### src/rtl/x_ram_unloader.sv
// X RAM unloader: reads X RAM words from address 0 upward and streams each one
// out as four big-endian bytes over a valid/ready byte interface.
package x_ram_unloader_pkg;
   localparam int unsigned REPRESENTATION_ADDR_WIDTH = 10;
endpackage

module x_ram_unloader
   import x_ram_unloader_pkg::*;
#(
   parameter int unsigned ADDR_WIDTH = REPRESENTATION_ADDR_WIDTH,
   parameter int unsigned DATA_WIDTH = 32
) (
   input  logic                  clock,
   input  logic                  reset,
   input  logic                  start,
   input  logic [ADDR_WIDTH:0]   word_count,
   output logic [ADDR_WIDTH-1:0] read_addr,
   input  logic [DATA_WIDTH-1:0] read_data,
   output logic [7:0]            out_data,
   output logic                  out_valid,
   input  logic                  out_ready,
   output logic                  busy,
   output logic                  done,
   output logic [ADDR_WIDTH:0]   words_sent
);

   localparam int unsigned CNT_W = ADDR_WIDTH + 1;
   localparam logic [CNT_W-1:0] MAX_WORDS = {1'b1, {ADDR_WIDTH{1'b0}}};

   typedef enum logic [2:0] {
      IDLE  = 3'd0,
      FETCH = 3'd1,
      LATCH = 3'd2,
      SEND  = 3'd3,
      DONE  = 3'd4
   } state_t;

   state_t                state_q, state_d;
   logic [ADDR_WIDTH-1:0] read_addr_q, read_addr_d;
   logic [CNT_W-1:0]      count_q, count_d;
   logic [CNT_W-1:0]      words_sent_q, words_sent_d;
   logic [DATA_WIDTH-1:0] word_q, word_d;
   logic [1:0]            idx_q, idx_d;
   logic [7:0]            out_data_q, out_data_d;
   logic                  out_valid_q, out_valid_d;
   logic                  busy_q, busy_d;
   logic                  done_q, done_d;

   // Byte i of a word, counted from the most significant end.
   function automatic logic [7:0] sel_byte(input logic [DATA_WIDTH-1:0] w, input logic [1:0] i);
      logic [7:0] b;
      case (i)
         2'd0:    b = w[31:24];
         2'd1:    b = w[23:16];
         2'd2:    b = w[15:8];
         default: b = w[7:0];
      endcase
      return b;
   endfunction

   always_comb begin
      state_d      = state_q;
      read_addr_d  = read_addr_q;
      count_d      = count_q;
      words_sent_d = words_sent_q;
      word_d       = word_q;
      idx_d        = idx_q;
      out_data_d   = out_data_q;
      out_valid_d  = out_valid_q;

      case (state_q)
         IDLE: begin
            if (start) begin
               count_d      = (word_count > MAX_WORDS) ? MAX_WORDS : word_count;
               words_sent_d = '0;
               read_addr_d  = '0;
               state_d      = (word_count == '0) ? DONE : FETCH;
            end
         end
         FETCH: state_d = LATCH;
         LATCH: begin
            word_d      = read_data;
            idx_d       = 2'd0;
            out_data_d  = sel_byte(read_data, 2'd0);
            out_valid_d = 1'b1;
            state_d     = SEND;
         end
         SEND: begin
            if (out_valid_q && out_ready) begin
               if (idx_q == 2'd3) begin
                  words_sent_d = words_sent_q + CNT_W'(1);
                  out_valid_d  = 1'b0;
                  // Stop on the last word so read_addr never wraps past the top.
                  if ((words_sent_q + CNT_W'(1)) < count_q) begin
                     read_addr_d = read_addr_q + ADDR_WIDTH'(1);
                     state_d     = FETCH;
                  end else begin
                     state_d = DONE;
                  end
               end else begin
                  idx_d      = idx_q + 2'd1;
                  out_data_d = sel_byte(word_q, idx_q + 2'd1);
               end
            end
         end
         DONE:    state_d = IDLE;
         default: state_d = IDLE;
      endcase

      busy_d = (state_d != IDLE);
      done_d = (state_d == DONE);
   end

   always_ff @(posedge clock) begin
      if (reset) begin
         state_q      <= IDLE;
         read_addr_q  <= '0;
         count_q      <= '0;
         words_sent_q <= '0;
         word_q       <= '0;
         idx_q        <= 2'd0;
         out_data_q   <= 8'd0;
         out_valid_q  <= 1'b0;
         busy_q       <= 1'b0;
         done_q       <= 1'b0;
      end else begin
         state_q      <= state_d;
         read_addr_q  <= read_addr_d;
         count_q      <= count_d;
         words_sent_q <= words_sent_d;
         word_q       <= word_d;
         idx_q        <= idx_d;
         out_data_q   <= out_data_d;
         out_valid_q  <= out_valid_d;
         busy_q       <= busy_d;
         done_q       <= done_d;
      end
   end

   assign read_addr  = read_addr_q;
   assign out_data   = out_data_q;
   assign out_valid  = out_valid_q;
   assign busy       = busy_q;
   assign done       = done_q;
   assign words_sent = words_sent_q;

endmodule

### config.mk
export PLATFORM = ihp-sg13g2
export DESIGN_NAME = x_ram_unloader
export DESIGN_NICKNAME = d
export VERILOG_FILES = /design/src/rtl/x_ram_unloader.sv
export SDC_FILE = /design/constraint.sdc
export NUM_CORES = 1
export LEC_CHECK = 0
export BUFFER_PORTS_ARGS = -buffer_cell sg13g2_buf_2
export CORE_MARGIN = 25
export CORE_UTILIZATION = 30
export CTS_CLUSTER_DIAMETER = 40
export DETAILED_ROUTE_END_ITERATION = 10
export PLACE_DENSITY = 0.51
export SLEW_MARGIN = 30
export SYNTH_ARGS = -nofsm -noshare
export SYNTH_HDL_FRONTEND = slang
export SYNTH_SLANG_ARGS = --single-unit
export TNS_END_PERCENT = 30
### constraint.sdc
create_clock -name clock -period 4.7 [get_ports clock]
set_input_delay 0 -clock clock [delete_from_list [all_inputs] [get_ports clock]]
set_output_delay 0 -clock clock [all_outputs]
set_load 0.02 [all_outputs]
==> flow_summary.ini, run 1 <==
[setup_path]
rr_worst_depth = 11
critPathCapture = read_addr[2]
crit_slowest_cell = and4_2
critPathMaxStageDelay_ns = 0.27
worstPathCellList = buf_1, and4_2, buf_1, a21oi_1, o21ai_1, and2_1, nand4_1, a21o_1, buf_1, a22oi_1, a21oi_1
cp-startpoint = words_sent[3]
r2r_setup_slack_ns = 2.65
rr_startpoint = words_sent[3]
crit_family = compound AO/OA/AOI/OAI gates
start_kind = flop
cp_max_fo = 8
required_ns = 4.87
crit_arrival_ns = 2.22
path_common_cell = buf_1
critPathKind = flop to flop
worstSetupPathDepth = 11
r2r-end = read_addr[2]
crit_path_end_kind = flop
critical_path_buf_inv_count = 3

[cells_and_area]
drive_gt1_share_pct = 13.1
final_area_um2 = 11100
n_antenna_cell = 0
mostFrequentLayoutCell = nand2_1
final_cells = 787
synthToLayoutAreaGrowth_pct = 30.5
final_cell_mix = 109 x nand2_1, 79 x dfrbpq_1, 79 x tiehi
final_nets = 835
fillers = 1794

[clock_tree]
cts_max_level = 4
cts_root_buffer = buf_8
clkTransAtPathRegs_ns = 0.03
numCtsBuffers = 17
cts_setup_buffers = 0
cts_buffer_depth = 2
tritoncts = done
clock_sinks = 79
clock_latency_ns = 0.30

[timing]
drv_slew = 0
tns_ns = 0
fin_ws_ns = 2.65
period_needed_ns = 2.05
timing.final.crit_share_pct = 43.7
timing.fmax_mhz = 487
drv_fanout = 1
worst_slew_pin_slew_ns = 0.345
finClkSkew_ns = 0.00696
hold_violations = 0
max_slew_margin_pct = 86.2
setup_viol = 0
rsz0062_at_grt = no

[drt]
drt_wl_total_mm = 19.0
drt_iter0_markers = 191
dr_wl_metal3_mm = 8.19
drcViolationCount = 0
routed-wl-metal4_um = 631
num_vias = 4418
ant_nets = 0
via_per_inst = 5.61
wl_per_cell_um = 24.2
first_pass_iters = 4
metal2_length_mm = 10.2

[power_and_ir_drop]
p_per_area_nw_per_um2 = 165
irDropWorstVdd_v = 0.00231
total_leakage_power_nw = 1100
total_power_mw = 1.84

[floorplanning]
die_x_um = 219
row_count = 44
dieArea_um2 = 47900
n_tap_cell = 0
die_h_um = 219
fp.coreArea_um2 = 27900
pin_count = 79
initial_utilization_pct = 30.6

[worst_hold_path]
hp-class = primary input to flop

[placement]
dp_cells = 722
gp_congestion = 0.492
hpwl_mm = 15.0
placed_area_um2 = 9630
portBuffers = 78
dp_slack_ns = 2.67

[logic_synthesis]
synth_area_um2 = 8550
postSynthAreaPerCell_um2 = 15.0
ys_types = 38
synthCells = 569
yosys_warnings = 1
yosysSeqAreaShare_pct = 45.3
ys_seq_elements = 79

[global_routing]
globalRoute.totalOverflow = 0
grtUsageTotal_pct = 5.39
grt_pass1_vias = 4601
grt_pass1_wl_mm = 29.7
antenna_found_initial = 0
grt_max_degree = 17

[run_status]
status = finished with violations
violations = max-fanout violations

[job]
drv_cap = 0
-- state kept, by name (all words and copies together), names as in the netlist, 2 cells and up --
signal and cells:
count_q 11, words_sent 11, idx_q 2, out_data 8, word_q 32, state_q 3, read_addr 10
-- Yosys cell counts (all sizes together) --
cell    instances  area, µm²
o21ai          32        290
a21o            5       63.5
nand2b         10       90.7
xor2            1       14.5
nand4           8       87.1
nand3b         15        191
and2           17        154
a22oi          12        130
or4             1       14.5
tiehi           1       7.26
mux4            8        305
nor4            7       87.1
mux2            1       18.1
nor2b           4       36.3
nand3          20        181
dfrbpq         79       3870
nor3           16        152
or3             4       50.8
nand2         110        802
and3            1       12.7
a21oi          81        751
xnor2           1       14.5
inv            21        114
a221oi          9        131
nor2           47        345
buf            52        548
and4            5       74.4
or2             1       9.07
-- timing repair --
action,4_1_cts,5_1_grt
hold buffers,47,0
gates resized for setup,0,0
hold endpoints to repair,54,0
-- tightest hold or removal path, stage by stage --
cell and delay, ns:
buf_2 0.06, nand2_1 0.08, nor2_1 0.05, a22oi_1 0.07, nor2_1 0.04
-- layout make-up --
type	count	area [µm²]	area share [%]
inverter	21	114	1.03
sequential	79	3870	34.7
timing repair buffer	174	1830	16.4
clock buffer	17	749	6.72
clock inverter	1	5.44	0.0488
tie	79	573	5.14
multi-input combinational	416	4010	35.9
-- layer usage --
metal   part of all wire (%)  track usage, %
Metal2                    54            13.2
Metal3                    43            8.46
Metal4                   3.3           0.440
Metal5                     0               0
-- cells by family after synthesis --
| kind of cell | synth area share (%) |
|---|---|
| other | 0.0849 |
| AO/OA/AOI/OAI | 16.0 |
| XOR/XNOR | 0.340 |
| buffers and inverters | 7.75 |
| flip-flops | 45.3 |
| multiplexers | 3.78 |
| AND/OR/NAND/NOR | 26.8 |
-- how the worst min path moves through the flow --
| stage | from | endpoint | cells past startpoint |
|---|---|---|---|
| 2_1_floorplan | read_data[0] | word_q[0] | 2 |
| 3_3_place_gp | read_data[11] | word_q[11] | 3 |
| 3_5_place_dp | read_data[14] | word_q[14] | 3 |
| 4_1_cts | out_ready | idx_q[0] | 5 |
| 5_1_grt | start | count_q[9] | 4 |
| 6_report | out_ready | idx_q[0] | 5 |
-- per-stage QoR --
stage	util, %	hold slack (ns)
2_1_floorplan	-	0.106
5_1_grt	39.9	0.0682
6_report	39.9	0.0454
4_1_cts	39.9	0.0383
3_3_place_gp	34.5	0.174
3_5_place_dp	34.5	0.177
-- report_power, final --
part           total (mW)  internal (mW)  switching (mW)
clock               0.733          0.509           0.222
sequential          0.957          0.945          0.0114
combinational       0.152         0.0682          0.0834
Power figures use the tool's default switching activity.
==> run 2: changes to the inputs <==
clock period = 2 ns   (was 4.7 ns; I/O delays follow)
==> flow_summary.ini, run 2 (synthesized netlist as in run 1, its figures left out) <==
[clock_tree]
clock_latency_ns = 0.30
cts_root_buffer = buf_8
clkTransAtPathRegs_ns = 0.03
clock_sinks = 79
cts_buffer_depth = 2
numCtsBuffers = 17
tritoncts = done
cts_max_level = 4

[setup_path]
critical_path_buf_inv_count = 2
r2r_setup_slack_ns = 0.18
required_ns = 2.17
crit_arrival_ns = 1.99
start_kind = flop
crit_path_end_kind = flop
crit_family = simple AND/OR/NAND/NOR gates
worstPathCellList = and4_2, buf_2, a21oi_2, nor4_2, and2_1, nand4_1, a21o_2, buf_1, a22oi_1, a21oi_1
critPathMaxStageDelay_ns = 0.26
critPathKind = flop to flop
cp_max_fo = 8
crit_slowest_cell = and4_2

[timing]
period_needed_ns = 1.82
timing.fmax_mhz = 550
worst_slew_pin_slew_ns = 0.426
setup_viol = 0
tns_ns = 0
hold_slack_ns = 0.0492
drv_slew = 0
drv_fanout = 1
finClkSkew_ns = 0.00794
hold_violations = 0
max_slew_margin_pct = 83.0
rsz0062_at_grt = no
timing.final.crit_share_pct = 90.9

[drt]
ant_nets = 0
dr_wl_metal3_mm = 8.31
first_pass_iters = 4
num_vias = 4480
drcViolationCount = 0
wl_per_cell_um = 24.7
drt_iter0_markers = 261
routed-wl-metal4_um = 762
drt_wl_total_mm = 19.6
metal2_length_mm = 10.6
via_per_inst = 5.64
top_layer_used = Metal4

[cells_and_area]
synthToLayoutAreaGrowth_pct = 31.6
fin_util_pct = 40.2
mostFrequentLayoutCell = nand2_1
drive_gt1_share_pct = 13.6
largest_reg_flops = 32
n_antenna_cell = 0
top_register = word_q
fillers = 1782
final_nets = 843
final_cell_mix = 109 x nand2_1, 80 x buf_2, 79 x dfrbpq_1, 79 x tiehi, 77 x a21oi_1
final_cells = 795

[global_routing]
grt_pass1_wl_mm = 30.4
grtUsageTotal_pct = 5.55
antenna_found_initial = 0
grt_max_degree = 17
globalRoute.totalOverflow = 0
grt_pass1_vias = 4600

[placement]
portBuffers = 78
gp_congestion = 0.497
dp_cells = 722
hpwl_mm = 15.3

[floorplanning]
fp.coreArea_um2 = 27900
row_count = 44
dieArea_um2 = 47900
n_tap_cell = 0
initial_utilization_pct = 30.6
pin_count = 79
die_h_um = 219
die_x_um = 219

[power_and_ir_drop]
irDropWorstVdd_v = 0.00918
p_per_area_nw_per_um2 = 386
total_leakage_power_nw = 1100

[run_status]
status = finished with violations
violations = max-fanout violations

[job]
drv_cap = 0

[worst_hold_path]
hp-class = primary input to flop
==> run 2: cell count changes in the layout (fill, tap and decap cells not counted), sizes merged <==
cell / before / now
buf: 144 / 150
dlygate4sd3: 47 / 49
==> run 2: final timing paths <==
path	from	end	cells past startpoint
worst min register to register	word_q[25]	word_q[25]	2
worst max register to register	words_sent[0]	read_addr[2]	10
worst min-delay path	out_ready	idx_q[0]	5
worst max-delay path	words_sent[0]	read_addr[2]	10
==> run 2: layer usage <==
layer	vias up	GRT usage [%]
Metal3	86	8.48
Metal4	0	0.330
Metal1	2404	-
Metal2	1990	14.0
Metal5	-	0
==> run 2: final cells by class <==
type | count | area (µm²) | area share [%]
Sequential cell | 79 | 3870 | 34.4
Inverter | 21 | 114 | 1.02
Tie cell | 79 | 573 | 5.10
Multi-Input combinational cell | 416 | 4010 | 35.7
Timing Repair Buffer | 182 | 1920 | 17.1
Clock inverter | 1 | 5.44 | 0.0484
Clock buffer | 17 | 749 | 6.66
==> run 2: repair_timing <==
| action | CTS | global route |
|---|---|---|
| endpoints found under the setup margin | 0 | 9 |
| setup buffers | 0 | 6 |
| hold buffers | 49 | 0 |
| endpoints found under the hold margin | 52 | 0 |
| gates resized for setup | 0 | 3 |
==> run 2: metrics by stage <==
step	worst slack (ns)	area, µm²	power [mW]
final	0.181	11200	4.33
after global routing	0.0309	11200	4.48
after CTS	0.0992	11200	4.36
after detailed placement	0.114	9630	2.57
after global placement	0.196	9630	2.57
after floorplan	0.298	9110	2.48
==> run 2: worst reg2reg max path: stages (launching register included) <==
cell and delay, ns:
dfrbpq_1 0.24, and4_2 0.26, buf_2 0.13, a21oi_2 0.07
nor4_2 0.15, and2_1 0.12, nand4_1 0.19, a21o_2 0.22
buf_1 0.14, a22oi_1 0.10, a21oi_1 0.07
==> run 2: report_power, final <==
group | internal (mW) | switching, mW
sequential | 2.22 | 0.0269
clock | 1.20 | 0.518
combinational | 0.169 | 0.201
==> run 3: changes to the inputs <==
--- a/config.mk
+++ b/config.mk
@@ -7,3 +7,2 @@
 export LEC_CHECK = 0
-export BUFFER_PORTS_ARGS = -buffer_cell sg13g2_buf_2
 export CORE_MARGIN = 25
@@ -12,3 +11,4 @@
 export DETAILED_ROUTE_END_ITERATION = 10
-export PLACE_DENSITY = 0.51
+export DONT_BUFFER_PORTS = 1
+export PLACE_DENSITY = 0.47
 export SLEW_MARGIN = 30
==> constraint.sdc (replaced) <==
create_clock -name clock -period 2 [get_ports clock]
set_input_delay 0.2 -clock clock [delete_from_list [all_inputs] [get_ports clock]]
set_output_delay 0.2 -clock clock [all_outputs]
set_load 0.02 [all_outputs]
==> flow_summary.ini, run 3 (synthesized netlist as in run 1, its figures left out) <==
[cells_and_area]
final_cell_mix = 109 x nand2_1, 79 x dfrbpq_1, 79 x tiehi
regArea_um2 = 3870
synthToLayoutAreaGrowth_pct = 20.8
drive_gt1_share_pct = 4.67
final_nets = 754
fillers = 1803
n_antenna_cell = 0
mostFrequentLayoutCell = nand2_1
multi_input_area_um2 = 4010
largest_reg_flops = 32
final_area_um2 = 10300
top_register = word_q

[timing]
hold_violations = 0
finClkSkew_ns = 0.00816
setup_viol = 0
hold_slack_ns = 0.0159
tns_ns = 0
timing.final.crit_share_pct = 92.7
max_slew_margin_pct = 83.1
timing.fmax_mhz = 539
rsz0062_at_grt = no
worst_slew_pin_slew_ns = 0.423
drv_slew = 0
drv_fanout = 1
period_needed_ns = 1.85

[floorplanning]
pin_count = 79
n_tap_cell = 0
die_h_um = 219
dieArea_um2 = 47900
initial_utilization_pct = 30.6
row_count = 44
die_x_um = 219
fp.coreArea_um2 = 27900

[clock_tree]
cts_setup_buffers = 0
clkTransAtPathRegs_ns = 0.03
numCtsBuffers = 17
cts_max_level = 4
tritoncts = done
cts_root_buffer = buf_8
clock_sinks = 79
clock_latency_ns = 0.30
cts_buffer_depth = 2

[setup_path]
crit_arrival_ns = 2.03
cp-startpoint = words_sent[3]
rr_startpoint = words_sent[3]
cp_max_fo = 8
crit_path_end_kind = flop
critPathKind = flop to flop
required_ns = 2.18
start_kind = flop

[global_routing]
globalRoute.totalOverflow = 0
grt_max_degree = 29
antenna_found_initial = 0
grtUsageTotal_pct = 5.58
grt_pass1_vias = 4210
grt_pass1_wl_mm = 29.8

[placement]
placed_area_um2 = 8930
gp_congestion = 0.511
hpwl_mm = 14.4
portBuffers = 0

[drt]
first_pass_iters = 4
drt_wl_total_mm = 19.9
wl_per_cell_um = 28.2
num_vias = 4219
ant_nets = 0
via_per_inst = 5.98
drt_iter0_markers = 224
drcViolationCount = 0

[run_status]
violations = max-fanout violations
status = finished with violations

[job]
drv_cap = 0

[worst_hold_path]
hp-class = primary input to flop
min-delay-start = read_data[28]

[power_and_ir_drop]
total_leakage_power_nw = 1150
p_per_area_nw_per_um2 = 415
irDropWorstVdd_v = 0.00611
[run 3: worst max-delay path, stage by stage, from the launching register on]
cell and delay (ns):
dfrbpq_1 0.25, and4_2 0.28, buf_1 0.13, xnor2_1 0.10, a21oi_1 0.08, a21oi_1 0.09
nand4_1 0.24, a21o_2 0.27, buf_2 0.14, a22oi_1 0.08, a21oi_1 0.07
[run 3: area by class of cell]
cell class | instances | area share (%)
timing repair buffer | 93 | 9.68
clock inverter | 1 | 0.0527
sequential | 79 | 37.5
inverter | 21 | 1.11
multi-input combinational | 416 | 38.9
tie | 79 | 5.55
clock buffer | 17 | 7.26
[run 3: what timing repair did]
action,CTS,global route
endpoints found under the setup margin,0,2
resized for setup,0,2
endpoints found under the hold margin,28,0
hold buffers,34,0
[run 3: worst paths after layout]
check	end	slack, ns	cells after the start
hold reg to reg	word_q[25]	0.30	2
setup / recovery	read_addr[2]	0.15	10
hold / removal	word_q[28]	0.02	2
setup reg to reg	read_addr[2]	0.15	10
[run 3: power by group]
part,internal (mW),switching (mW),total (mW)
Sequential,2.22,0.0357,2.26
Clock,1.20,0.528,1.73
Combinational,0.126,0.178,0.304
Total,3.54,0.742,4.29
[run 3: metrics by stage]
| stage | instances | setup WS, ns | power (mW) | utilization (%) |
|---|---|---|---|---|
| final | 706 | 0.145 | 4.29 | 37.0 |
| after detailed placement | 643 | 0.158 | 2.51 | 32.0 |
| after floorplan | 647 | 0.298 | 2.48 | - |
| after global routing | 706 | 0.0249 | 4.43 | 37.0 |
| after CTS | 695 | 0.115 | 4.32 | 36.6 |
| after global placement | 643 | 0.196 | 2.51 | 32.0 |
[run 3: layer usage]
layer | up-vias | wire length [µm] | global-route usage, %
Metal1 | 2217 | - | -
Metal3 | 82 | 8980 | 8.92
Metal2 | 1920 | 10200 | 13.4
Metal5 | - | 0 | 0
Metal4 | 0 | 723 | 0.551
